**config.mk**
```make
export PLATFORM = ihp-sg13g2
export DESIGN_NAME = parfir_block_sequencer
export DESIGN_NICKNAME = d
export VERILOG_FILES = /design/src/rtl/parfir_block_sequencer.sv
export SDC_FILE = /design/constraint.sdc
export NUM_CORES = 1
export LEC_CHECK = 0
export BUFFER_PORTS_ARGS = -buffer_cell sg13g2_buf_4
export CAP_MARGIN = 5
export CORE_MARGIN = 17
export CORE_UTILIZATION = 45
export DETAILED_ROUTE_END_ITERATION = 16
export PLACE_DENSITY = 0.81
export SLEW_MARGIN = 25
export SYNTH_ARGS = -nofsm -noshare
export SYNTH_HDL_FRONTEND = slang
export SYNTH_SLANG_ARGS = --single-unit
```
**constraint.sdc**
```tcl
create_clock -name clk -period 1.1 [get_ports clk]
set_input_delay 0 -clock clk [delete_from_list [all_inputs] [get_ports clk]]
set_output_delay 0 -clock clk [all_outputs]
set_load 0.01 [all_outputs]
```
**src/rtl/parfir_block_sequencer.sv**
```systemverilog
// Block sequencer for an L-parallel FIR bank: gathers L samples per block, pulses the
// bank enable, skips results until the bank pipeline is primed, then reserialises each result block.
module parfir_block_sequencer_lane #(
    parameter int DW_IN  = 16,
    parameter int DW_OUT = 24
) (
    input  logic              clk,
    input  logic              reset,
    input  logic              x_we,
    input  logic [DW_IN-1:0]  x_d,
    output logic [DW_IN-1:0]  x_q,
    input  logic              y_ld,
    input  logic [DW_OUT-1:0] y_d,
    output logic [DW_OUT-1:0] y_q
);
    always_ff @(posedge clk) begin
        if (reset) begin
            x_q <= '0;
            y_q <= '0;
        end else begin
            if (x_we) x_q <= x_d;
            if (y_ld) y_q <= y_d;
        end
    end
endmodule

module parfir_block_sequencer #(
    parameter int L        = 3,
    parameter int PIPE_LAT = 2,
    parameter int DW_IN    = 16,
    parameter int DW_OUT   = 24
) (
    input  logic                  clk,
    input  logic                  reset,
    input  logic [DW_IN-1:0]      in_data,
    input  logic                  in_valid,
    output logic                  in_ready,
    output logic [L*DW_IN-1:0]    blk_x,
    output logic                  blk_en,
    input  logic [L*DW_OUT-1:0]   blk_y,
    output logic [DW_OUT-1:0]     out_data,
    output logic                  out_valid,
    input  logic                  out_ready,
    output logic                  primed
);
    localparam int PW = (L > 2) ? 2 : 1;
    localparam int CW = $clog2(PIPE_LAT + 1);

    logic [PW-1:0]                 phase, out_idx;
    logic [CW-1:0]                 prime_cnt;
    logic                          full, cap_pending, obuf_busy;
    logic                          accept, issue, cap_set, out_hs;
    logic [L-1:0][DW_IN-1:0]       x_q;
    logic [L-1:0][DW_OUT-1:0]      y_d, obuf_q;

    assign accept  = in_valid && !full;
    // A block only leaves once the previous result has fully drained.
    assign issue   = full && !obuf_busy && !cap_pending;
    assign cap_set = issue && (prime_cnt >= CW'(PIPE_LAT - 1));
    assign out_hs  = obuf_busy && out_ready;

    assign in_ready  = !full;
    assign blk_en    = issue;
    assign blk_x     = x_q;
    assign y_d       = blk_y;
    assign out_valid = obuf_busy;
    assign out_data  = obuf_q[out_idx];
    assign primed    = (prime_cnt == CW'(PIPE_LAT));

    for (genvar i = 0; i < L; i++) begin : g_lane
        parfir_block_sequencer_lane #(.DW_IN(DW_IN), .DW_OUT(DW_OUT)) u_lane (
            .clk   (clk),
            .reset (reset),
            .x_we  (accept && (phase == PW'(i))),
            .x_d   (in_data),
            .x_q   (x_q[i]),
            .y_ld  (cap_pending),
            .y_d   (y_d[i]),
            .y_q   (obuf_q[i])
        );
    end

    always_ff @(posedge clk) begin
        if (reset) begin
            phase       <= '0;
            full        <= 1'b0;
            prime_cnt   <= '0;
            cap_pending <= 1'b0;
            obuf_busy   <= 1'b0;
            out_idx     <= '0;
        end else begin
            if (accept) begin
                if (phase == PW'(L - 1)) begin
                    phase <= '0;
                    full  <= 1'b1;
                end else begin
                    phase <= phase + PW'(1);
                end
            end else if (issue) begin
                full <= 1'b0;
            end

            if (issue && !primed) prime_cnt <= prime_cnt + CW'(1);

            // Bank output for a capturing block is valid the cycle after its enable.
            if (cap_pending) begin
                cap_pending <= 1'b0;
                obuf_busy   <= 1'b1;
                out_idx     <= '0;
            end else if (cap_set) begin
                cap_pending <= 1'b1;
            end else if (out_hs) begin
                if (out_idx == PW'(L - 1)) begin
                    obuf_busy <= 1'b0;
                    out_idx   <= '0;
                end else begin
                    out_idx <= out_idx + PW'(1);
                end
            end
        end
    end
endmodule

```
# Word-level counts from Yosys, hierarchy flattened
# Index checks and enable logic that the tools add are counted.
# op_classes
n_bitwise	1
muxes	12
add_sub_neg	3
order_cmp	2
reduce_logical	21
n_eq_ne	6
# op_table
op	n
binary-select mux 24 bit (select 2 bit)	1
2-to-1 mux 24 bit	1
logical AND 1 bit	9
2-to-1 mux 1 bit	8
adder 2 x 1 -> 2 bit, second input constant	3
== test 2 bit, second input constant	3
nonzero test 2 bit	3
logical NOT 1 bit	4
2-to-1 mux 2 bit	2
AND reduction 2 bit	2
less-than comparator 2 x 3 -> 1 bit, second input constant	1
AND reduction 3 bit	1
== test 2 x 1 -> 1 bit, second input constant	1
>= comparator 2 x 1 -> 1 bit, second input constant	1
logical NOT 2 bit	1
!= test 2 x 1 -> 1 bit, second input constant	1
!= test 2 bit, second input constant	1
OR reduction 2 bit	1
inverter 1 bit	1
# totals
elab_cells	57
inputBits	92
register_bits	129
out_inout_bits	76

# Depth between registers and ports, before layout
# Gate-level depths: netlist of run 1.
# depth
depth_word	6
mapped_depth	5
ltp_nobuf	3

# By module
# A second synthesis of run 1 with hierarchy kept.
# unflattened
hier_cells	682
area_unflattened_um2	12367.0
# by_module_without_submodules
mod	instances	seq_area_each_um2	area_each_um2	cells_each
parfir_block_sequencer_lane	3	1959.6	3472.8	174
parfir_block_sequencer	1	440.9	1948.7	160

# Worst setup path after synthesis of run 1
# No wires, ideal clock.
# synth_path
path_type	flip-flop to flip-flop
start	register full
end	register g_lane[0].u_lane.x_q[10]
setup_ns	0.122
path_slack_ns	0.228
t_arrival_ns	0.751
path_stages_with_launch	6
path_buffers	2
path_cell_list	dfrbpq_1 > nand2b_2 > nor3_2 > buf_8 > buf_16 > mux2_1
# synth_between
elab_chain_cells	3
# synth_rtl
item	line	rtl
from (decl)	51	logic full, cap_pending, obuf_busy;
from (signal assigned)	86	full <= 1'b0;
from (signal assigned)	95	full <= 1'b1;
from (signal assigned)	100	full <= 1'b0;
logical NOT 1 bit	56	assign accept = in_valid && !full;
logical AND 1 bit	56	
logical AND 1 bit	74	.x_we (accept && (phase == PW'(i))),
to (signal assigned)	18	x_q <= '0;
to (signal assigned)	21	if (x_we) x_q <= x_d;
to (decl)	11	output logic [DW_IN-1:0] x_q,
# No other way between the ends.
# A chain may end at the register's enable or synchronous reset.

# Worst setup path in the final report of run 1
# layout_path
start	register out_idx[0]
end	output port out_data[9]
# layout_between
elab_chain_cells	2
# layout_rtl
item	line	rtl
from (decl)	49	logic [PW-1:0] phase, out_idx;
from (signal assigned)	117	out_idx <= out_idx + PW'(1);
binary-select mux 24 bit (select 2 bit)	67	assign out_data = obuf_q[out_idx];
2-to-1 mux 24 bit (not written as such)	67	
to (decl)	41	output logic [DW_OUT-1:0] out_data,
# No other way between the ends. The select of a mux whose other input is x is not followed.

==> results.cfg, run 1 <==
[outcome]
status = complete, but fails checks
violations = max-fanout violations, negative setup slack

[power]
leakage_nw = 586
p_total_mw = 13.4
max-vdd-ir-drop_uv = 10300
p_per_area_mw_per_mm2 = 716

[worst_setup_path]
slowest_stage = dfrbpq_2
critical_path.max_stage_delay_ps = 230
path_cells = buf_8 > buf_16 > buf_16 > nand3b_1 > o21ai_1 > buf_4
worst_setup_path_start_kind = register
worstPathRequired_ps = 1100
path_common_cell = buf_16
end_kind = primary output
critPathKind = reg2out
r2r_cells = 4
path_max_fanout = 7
arrival_ps = 1200

[place]
placed_area_sq_mm = 0.0151
numPortBuffers = 167
place_inst = 984
globalplace.congestion = 0.544
dp_hpwl_um = 19200

[clocking]
cts.reportedPaths.clkPinSlew_ps = 30
cts_buffer_depth = 3
cts_tree = done
cts_sinks = 129
cts-root-buf = buf_8
cts_max_level = 5
cts_buffers = 49
insertion_delay_ps = 370

[finish]
final_area_sq_mm = 0.0187
syn_to_final_growth_pct = 61.8
drive_gt1_share_pct = 25.8
nFillCells = 907
antennaDiodeCount = 0
nNetsFinal = 1230
fin_cells = 1137

[floorplan]
die_w_um = 194
die-area_sq_mm = 0.0377
coreArea_sq_mm = 0.0248
ios = 168
taps = 0
start_util_pct = 46.7
die_h_um = 194
num_rows = 41

[logic_synthesis]
avgSynthCellArea_sq_um = 17.9
yosysSeqAreaShare_pct = 54.7
syn_inst = 646
synth_cell_types = 25
synth_warnings = 1
ys_ff_latch = 129
syn-cell-area_sq_mm = 0.0116

[detailed_routing]
vias = 6084
dr.first_iter.drc_count = 371
drc = 0
ant_nets = 0
wl_metal4_um = 1640
vias_per_cell = 5.35
wl_metal3_um = 11800
drtPass1Iterations = 5
post_drt_wl_per_cell_um = 26.5
drt_wl_total_um = 30100
wl_metal2_um = 16600

[timing]
maxSlewHeadroom_pct = 89.4
worstMarginPinSlew_ps = 266
hold_ws_ps = 195
rsz0062_at_grt = true
fanout_violations = 1
min_period_over_period_pct = 110
setup_violations = 22
layout_setup_ws_ps = -105
period_minus_slack_ps = 1200
hold_viol_final = 0
drv_slew = 0
clock.fmax_ghz = 0.830
finalSetupTns_ps = -1080
finClkSkew_ps = 7.10

[grt]
use_metal4_pct = 0.449
use_metal3_pct = 14.3
grt_pass1_vias = 6043
antenna_found_initial = 0
grt_usage_pct = 10.2
grt_most_used_layer = Metal2
grtUsagemetal2_pct = 27.5
grt_overflow_total = 0
grt_max_degree = 17
grt_pass1_wl_um = 42900

[hold_path]
hold_path_depth = 4
min_path_type = in2reg

[job]
maxCapViolCount = 0
worst max-delay path, delay by kind of cell (launching register included):
kind,cells,cell delay [ps]
flip-flops,1,230
buffers and inverters,4,380
AND/OR/NAND/NOR,1,150
AO/OA/AOI/OAI,1,80
cell families after synthesis:
family	synth area share [%]
AOI/OAI and AO/OA	9.89
buffers and inverters	5.60
DFF	54.7
muxes	7.85
other	0.0628
and+or+nand+nor	21.9
power breakdown:
part,internal [mW],switching (mW),total [mW]
registers,6.46,0.0333,6.49
clock network,4.30,1.77,6.07
logic,0.528,0.297,0.825
flip-flops by register name, summed over array words and instances, names as in the netlist:
name and cells:
phase 2, prime_cnt 2, out_idx 2, g_lane.u_lane.x_q 48, cap_pending 1, full 1
g_lane.u_lane.y_q 72, out_valid 1
timing repair:
| item | CTS | global route |
|---|---|---|
| gates cloned | 0 | 0 |
| setup buffers | 7 | 5 |
| gates resized for setup | 48 | 30 |
| hold buffers | 91 | 0 |
| pin swaps | 11 | 16 |
| endpoints found under the setup margin | 24 | 25 |
| hold endpoints to repair | 126 | 0 |
cells in the final DEF, fill, tap and decap left out, types with 2 or more instances in the layout:
cell type | netlist | routed
buf_4 | 5 | 172
tiehi | 1 | 129
dfrbpq_1 | 129 | 127
dlygate4sd3_1 | 0 | 91
a21oi_1 | 101 | 87
nand2_1 | 78 | 78
nor2b_1 | 91 | 77
nand2b_1 | 72 | 72
buf_1 | 16 | 66
buf_8 | 2 | 52
mux2_1 | 50 | 50
nand3b_1 | 26 | 26
o21ai_1 | 25 | 25
buf_16 | 3 | 19
buf_2 | 28 | 16
nor2b_2 | 1 | 15
a21oi_2 | 0 | 14
inv_1 | 4 | 5
nor3_1 | 3 | 3
or3_1 | 2 | 2
nor2_1 | 3 | 2
dfrbpq_2 | 0 | 2
synth_stat cells:
| cell type | number | area share (%) |
|---|---|---|
| a21oi_1 | 101 | 7.9 |
| buf_1 | 16 | 1.0 |
| buf_16 | 3 | 1.2 |
| buf_2 | 28 | 2.2 |
| buf_4 | 5 | 0.63 |
| buf_8 | 2 | 0.41 |
| dfrbpq_1 | 129 | 55 |
| inv_1 | 4 | 0.19 |
| mux2_1 | 50 | 7.8 |
| nand2_1 | 78 | 4.9 |
| nand2b_1 | 72 | 5.7 |
| nand2b_2 | 1 | 0.13 |
| nand3_1 | 1 | 0.078 |
| nand3b_1 | 26 | 2.9 |
| nand4_1 | 1 | 0.094 |
| nor2_1 | 3 | 0.19 |
| nor2b_1 | 91 | 7.1 |
| nor2b_2 | 1 | 0.11 |
| nor3_1 | 3 | 0.24 |
| nor3_2 | 1 | 0.14 |
| nor4_1 | 1 | 0.094 |
| o21ai_1 | 25 | 2.0 |
| or2_1 | 1 | 0.078 |
| or3_1 | 2 | 0.22 |
| tiehi | 1 | 0.063 |
per-stage QoR:
stage	utilization, %	setup WS [ps]
5_1_grt	75.5	-191
2_1_floorplan	-	228
4_1_cts	74.5	-70.7
6_report	75.5	-105
3_3_place_gp	61.0	133
3_5_place_dp	61.0	110
routing by layer:
metal | share of wire [%] | vias up
Metal1 | - | 3111
Metal2 | 55 | 2747
Metal3 | 39 | 226
Metal4 | 5.4 | 0
Metal5 | 0 | -
final cells by class:
cell class | count | area, sq um | area share (%)
tie | 129 | 936 | 5.01
sequential | 129 | 6320 | 33.8
clock inverter | 1 | 5.44 | 0.0291
multi-input combinational | 458 | 4710 | 25.2
clock buffer | 49 | 1500 | 8.05
timing repair buffer | 367 | 5190 | 27.8
inverter | 4 | 21.8 | 0.116
final timing paths:
path,slack [ps],end,from
max,-100,out_data[9],out_idx[0]
min,190,g_lane[0].u_lane.y_q[18],blk_y[18]
max reg2reg,60,g_lane[0].u_lane.x_q[12],full
min reg2reg,300,g_lane[0].u_lane.y_q[8],g_lane[0].u_lane.y_q[8]
Note: power is estimated with default switching activity, not from simulation.
==> inputs of run 2 (changes only) <==
PLACE_DENSITY = 0.8   (was 0.81)
SYNTH_HIERARCHICAL = 1   (was default)
==> run 2 against run 1 <==
- the run still ends with max-fanout violations, negative setup slack unresolved
- sequential power hardly changed
- register-to-register slack hardly changed
- final cell count is 1.7% higher
- critical path type unchanged
- critical endpoint is now out_data[6]
- largest power group unchanged
==> results.cfg, run 2 <==
[detailed_routing]
dr.first_iter.drc_count = 313
drtPass1Iterations = 4
drc = 0
vias = 6028
vias_per_cell = 5.21
ant_nets = 0
post_drt_wl_per_cell_um = 25.6
drt_wl_total_um = 29600

[timing]
setup_violations = 24
drv_slew = 0
hold_viol_final = 0
layout_setup_ws_ps = -67.2
rsz0062_at_grt = true
finClkSkew_ps = 4.10
worstMarginPinSlew_ps = 222
maxSlewHeadroom_pct = 91.2
period_minus_slack_ps = 1170
fanout_violations = 1
min_period_over_period_pct = 106
clock.fmax_ghz = 0.857
finalSetupTns_ps = -914

[place]
placed_area_sq_mm = 0.0153
dp_hpwl_um = 21500
globalplace.congestion = 0.501
numPortBuffers = 167
place_inst = 1005

[finish]
syn_to_final_growth_pct = 50.7
top_regs = g_lane.u_lane/y_q (72), g_lane.u_lane/x_q (48)
nNetsFinal = 1249
regArea_sq_mm = 0.00632
drive_gt1_share_pct = 36.8
final_cell_mix = 170 x buf_4, 129 x tiehi, 127 x dfrbpq_1
fin_cells = 1156
multiInputGateArea_sq_mm = 0.00495
final_util_pct = 69.4
nFillCells = 1170
antennaDiodeCount = 0
largest_reg_flops = 72
final_common_cell = buf_4
final_area_sq_mm = 0.0186
top_register = g_lane.u_lane/y_q

[logic_synthesis]
avgSynthCellArea_sq_um = 18.1
ys_ff_latch = 129
synth_warnings = 6
syn-cell-area_sq_mm = 0.0124
yosysTopAreaCell = dfrbpq_1
syn_inst = 682
synth_top_area_share_pct = 51.1
synthTopCellsByCount = 129 x dfrbpq_1, 121 x nand2b_1, 88 x a21oi_1, 80 x nand2_2, 71 x nand2_1
ys_top_cells_by_area = dfrbpq_1 51%, nand2b_1 8.9%, a21oi_2 7.0%, nand2_2 7.0%, a21oi_1 6.5%
yosysMostFrequentCell = dfrbpq_1
synthFlopType = dfrbpq_1
synth_cell_types = 25
yosysSeqAreaShare_pct = 51.1

[power]
p_sw_mw = 2.09
p_per_area_mw_per_mm2 = 715
leakage_nw = 698
netSwitchingFraction_pct = 15.7
max-vdd-ir-drop_uv = 7950
power_frac_seq_pct = 48.6
pwr-share-comb_pct = 6.1
pwr-share-clk_pct = 45.3
p_int_mw = 11.2

[worst_setup_path]
critical_path.max_stage_delay_ps = 210
path_max_fanout = 8
r2r_start = full
endpoint = out_data[6]
worst_setup_path_start_kind = register
slowest_stage = dfrbpq_2
critPathTopFamily = buffers and inverters
r2r_cells = 6
rrSetupSlack_ps = 50
setup.worst_path.start = out_idx[1]
critical_path.n_buffers_inverters = 4
arrival_ps = 1170
path_cells = buf_2 > nor2b_2 > buf_2 > buf_8 > nand2_2 > o21ai_1 > buf_4
worstPathRequired_ps = 1100
path_common_cell = buf_2
critPathKind = reg2out
worstSetupPathDepth = 7
end_kind = primary output
r2r_end = g_lane[2].u_lane/x_q[11]

[clocking]
cts.reportedPaths.clkPinSlew_ps = 20
cts-root-buf = buf_8
cts_buffers = 49
cts_buffer_depth = 3
cts_sinks = 129
cts_tree = done
cts_max_level = 5
insertion_delay_ps = 360

[job]
maxCapViolCount = 0

[grt]
grt_max_degree = 17
grt_overflow_total = 0
grt_pass1_vias = 6418
antenna_found_initial = 0
grt_pass1_wl_um = 45000
grt_usage_pct = 9.98

[floorplan]
taps = 0
start_util_pct = 46.1
ios = 168
num_rows = 43
coreArea_sq_mm = 0.0268
die_h_um = 200
die-area_sq_mm = 0.0399
die_w_um = 200

[outcome]
status = complete, but fails checks
violations = max-fanout violations, negative setup slack

[hold_path]
min_from = blk_y[3]
min_path_type = in2reg
## run 2: cell count changes in the layout (fill, tap and decap cells not counted), moves of 26 or more
cell / delta
nand2_2: +83
nor2b_1: -59
nand3b_1: -26
a21oi_2: +58
nand2b_1: +48
mux2_1: -48
## run 2: how the worst min path moves through the flow
stage / cells past startpoint / endpoint / slack [ps]
floorplan: 2 / g_lane[0].u_lane/y_q[3] / 100
global placement: 3 / g_lane[0].u_lane/y_q[10] / 170
detailed placement: 3 / g_lane[0].u_lane/y_q[15] / 170
CTS: 4 / g_lane[1].u_lane/y_q[8] / 170
global route: 4 / g_lane[1].u_lane/y_q[16] / 170
finish: 4 / g_lane[0].u_lane/y_q[3] / 190
## run 2: per-stage QoR
step | hold slack (ps) | setup slack, ps | power [mW]
2_1_floorplan | 99.6 | 178 | 6.78
3_3_place_gp | 171 | 109 | 7.10
3_5_place_dp | 171 | 27.3 | 7.11
4_1_cts | 166 | -79.8 | 13.3
5_1_grt | 174 | -132 | 13.7
6_report | 191 | -67.2 | 13.3
## run 2: final cells by class
| type | instances | area share (%) |
|---|---|---|
| flip-flops and latches | 129 | 33.9 |
| multi-input cells | 491 | 26.6 |
| inverters | 6 | 0.214 |
| clock buffers | 49 | 8.07 |
| tie cells | 129 | 5.02 |
| repair buffers | 351 | 26.2 |
| clock inverters | 1 | 0.0292 |
## run 2: power groups by stage
stage	sequential (mW)	clock, mW	combinational (mW)
after detailed placement	6.53	0	0.576
after floorplan	6.53	0	0.244
after CTS	6.48	6.07	0.791
after global placement	6.53	0	0.568
after global routing	6.48	6.30	0.868
final	6.48	6.04	0.811
## run 2: what timing repair did
item	CTS	global route
hold endpoints to repair	125	0
setup buffers	7	3
hold buffers	91	0
setup endpoints to repair	27	70
gates resized for setup	41	16
pin swaps	11	6
## run 2: routing by layer
metal / track usage (%) / up-vias / wire [um]
Metal5: 0 / - / 0
Metal4: 0.606 / 0 / 1110
Metal2: 24.9 / 2751 / 15900
Metal3: 15.5 / 130 / 12600
Metal1: - / 3147 / -
## run 2: cell families after synthesis
family | after synthesis | share of synthesized area, %
mux | 2 | 0.293
other cells | 4 | 0.235
buf+inv | 58 | 9.57
flops | 129 | 51.1
simple gates | 316 | 23.4
compound gates | 173 | 15.4
## run 2: worst register-to-register path, stage by stage, from the launching register on
cell and delay [ps]:
dfrbpq_1 190, nand2b_2 140, nor3_2 130, buf_2 140, buf_1 140, nand2b_1 120, a21oi_1 70
==> inputs of run 3 (changes only) <==
HOLD_SLACK_MARGIN = 0.05   (was default)
PLACE_DENSITY = 0.81   (was 0.8)
SYNTH_HIERARCHICAL = default   (was 1)
==> run 3 against run 2 <==
- the run still ends with max-fanout violations, negative setup slack unresolved
- clock skew rose by 2.0 ps
- critical path depth fell by 1
- total power rose by 0.40%
- register-to-register slack barely moved
- via count fell by 0.12%
- design area rose by 0.19%
- worst hold slack improved by 5.7 ps
- clock power barely moved
- setup slack got worse by 27 ps
- combinational power rose by 2%
- non-clock buffer count rose by 15
- largest cell class unchanged
==> results.cfg, run 3 (synthesis results as in run 1) <==
[clocking]
cts_max_level = 5
cts_buffers = 49
cts_buffer_depth = 3
cts-root-buf = buf_8
cts.reportedPaths.clkPinSlew_ps = 30
cts_sinks = 129
cts_tree = done
insertion_delay_ps = 370

[floorplan]
die_w_um = 194
coreArea_sq_mm = 0.0248
start_util_pct = 46.7
ios = 168
num_rows = 41
taps = 0
die_h_um = 194
die-area_sq_mm = 0.0377

[grt]
grt_overflow_total = 0
antenna_found_initial = 0
grt_pass1_wl_um = 42800
grt_max_degree = 17
grt_usage_pct = 10.1
grt_pass1_vias = 6045

[finish]
final_util_pct = 75.4
top_regs = g_lane.u_lane.y_q (72), g_lane.u_lane.x_q (48)
antennaDiodeCount = 0
largest_reg_flops = 72
top_register = g_lane.u_lane.y_q
drive_gt1_share_pct = 25.7
syn_to_final_growth_pct = 61.6
nNetsFinal = 1229
final_cell_mix = 173 x buf_4, 129 x tiehi, 127 x dfrbpq_1
nFillCells = 909
final_common_cell = buf_4
fin_cells = 1136

[timing]
fanout_violations = 1
finalSetupTns_ps = -946
hold_viol_final = 0
hold_ws_ps = 196
layout_setup_ws_ps = -94.3
period_minus_slack_ps = 1190
finClkSkew_ps = 6.09
clock.fmax_ghz = 0.837
setup_violations = 23
drv_slew = 0
worstMarginPinSlew_ps = 272
rsz0062_at_grt = true
maxSlewHeadroom_pct = 89.2
min_period_over_period_pct = 109

[job]
maxCapViolCount = 0

[power]
p_per_area_mw_per_mm2 = 717
p_total_mw = 13.4
leakage_nw = 587
max-vdd-ir-drop_uv = 7400

[detailed_routing]
drc = 0
dr.first_iter.drc_count = 408
ant_nets = 0
vias_per_cell = 5.30
vias = 6021
drt_wl_total_um = 29400
post_drt_wl_per_cell_um = 25.9
drtPass1Iterations = 5

[worst_setup_path]
end_kind = primary output
critPathTopFamily = buffers and inverters
worstPathRequired_ps = 1100
path_cells = buf_8 > buf_1 > nor2b_1 > a21oi_1 > o21ai_1 > buf_4
critPathKind = reg2out
arrival_ps = 1190
worst_setup_path_start_kind = register
critical_path.n_buffers_inverters = 3
slowest_stage = dfrbpq_2
critical_path.max_stage_delay_ps = 230
path_max_fanout = 6

[place]
place_inst = 984
numPortBuffers = 167
dp_hpwl_um = 19200
globalplace.congestion = 0.544

[outcome]
violations = max-fanout violations, negative setup slack
status = complete, but fails checks

[hold_path]
min_path_type = in2reg
[run 3: cell count changes in the layout (fill, tap and decap cells not counted), moves of 6 or more]
cell / before / now
buf_8: 45 / 51
a21oi_1: 76 / 87
nand3b_1: 0 / 26
buf_1: 57 / 64
nand2_2: 83 / 0
mux2_1: 2 / 50
nor2b_1: 18 / 79
nand2b_1: 120 / 72
a21oi_2: 72 / 14
nand2_1: 68 / 78
[run 3: cell type report]
cell class              instances  area, sq um  area share (%)
inverters                       4         21.8           0.117
multi-input cells             458         4710            25.2
clock inverters                 1         5.44          0.0291
repair buffers                366         5180            27.7
clock buffers                  49         1500            8.05
tie cells                     129          936            5.01
flip-flops and latches        129         6320            33.9
[run 3: report_power, final]
group	switching [mW]	internal, mW	total [mW]
sequential	0.0332	6.46	6.49
clock	1.76	4.30	6.06
combinational	0.296	0.528	0.824
total	2.09	11.3	13.4
[run 3: repair_timing]
| action | 4_1_cts | 5_1_grt |
|---|---|---|
| setup endpoints to repair | 24 | 26 |
| hold buffers | 92 | 0 |
| resized for setup | 48 | 28 |
| endpoints found under the hold margin | 127 | 0 |
| pin swaps | 11 | 15 |
| setup buffers | 7 | 5 |
| cloned | 0 | 0 |
[run 3: per-stage QoR]
step	setup WS (ps)	instance area, sq um
2_1_floorplan	228	12500
3_3_place_gp	133	15100
3_5_place_dp	110	15100
4_1_cts	-70.7	18500
5_1_grt	-177	18700
6_report	-94.3	18700
[run 3: worst min-delay path, delay by kind of cell]
family,cells,cell delay (ps)
AOI/OAI and AO/OA,1,50
buffers and inverters,2,440
and+or+nand+nor,1,40
[run 3: metal layers]
layer | track usage (%) | part of all wire [%] | vias up | wire length, um
Metal5 | 0 | 0.010 | - | 3
Metal4 | 0.449 | 4.8 | 2 | 1410
Metal3 | 14.3 | 40 | 209 | 11700
Metal2 | 27.2 | 55 | 2704 | 16300
Metal1 | - | - | 3106 | -
[run 3: final timing paths]
path         slack [ps]                     start  cells past startpoint                       end
min reg2reg         300  g_lane[0].u_lane.y_q[18]                      2  g_lane[0].u_lane.y_q[18]
max reg2reg          50                      full                      4  g_lane[0].u_lane.x_q[12]
max                 -90                out_idx[0]                      6              out_data[10]
min                 200                 blk_y[18]                      4  g_lane[0].u_lane.y_q[18]
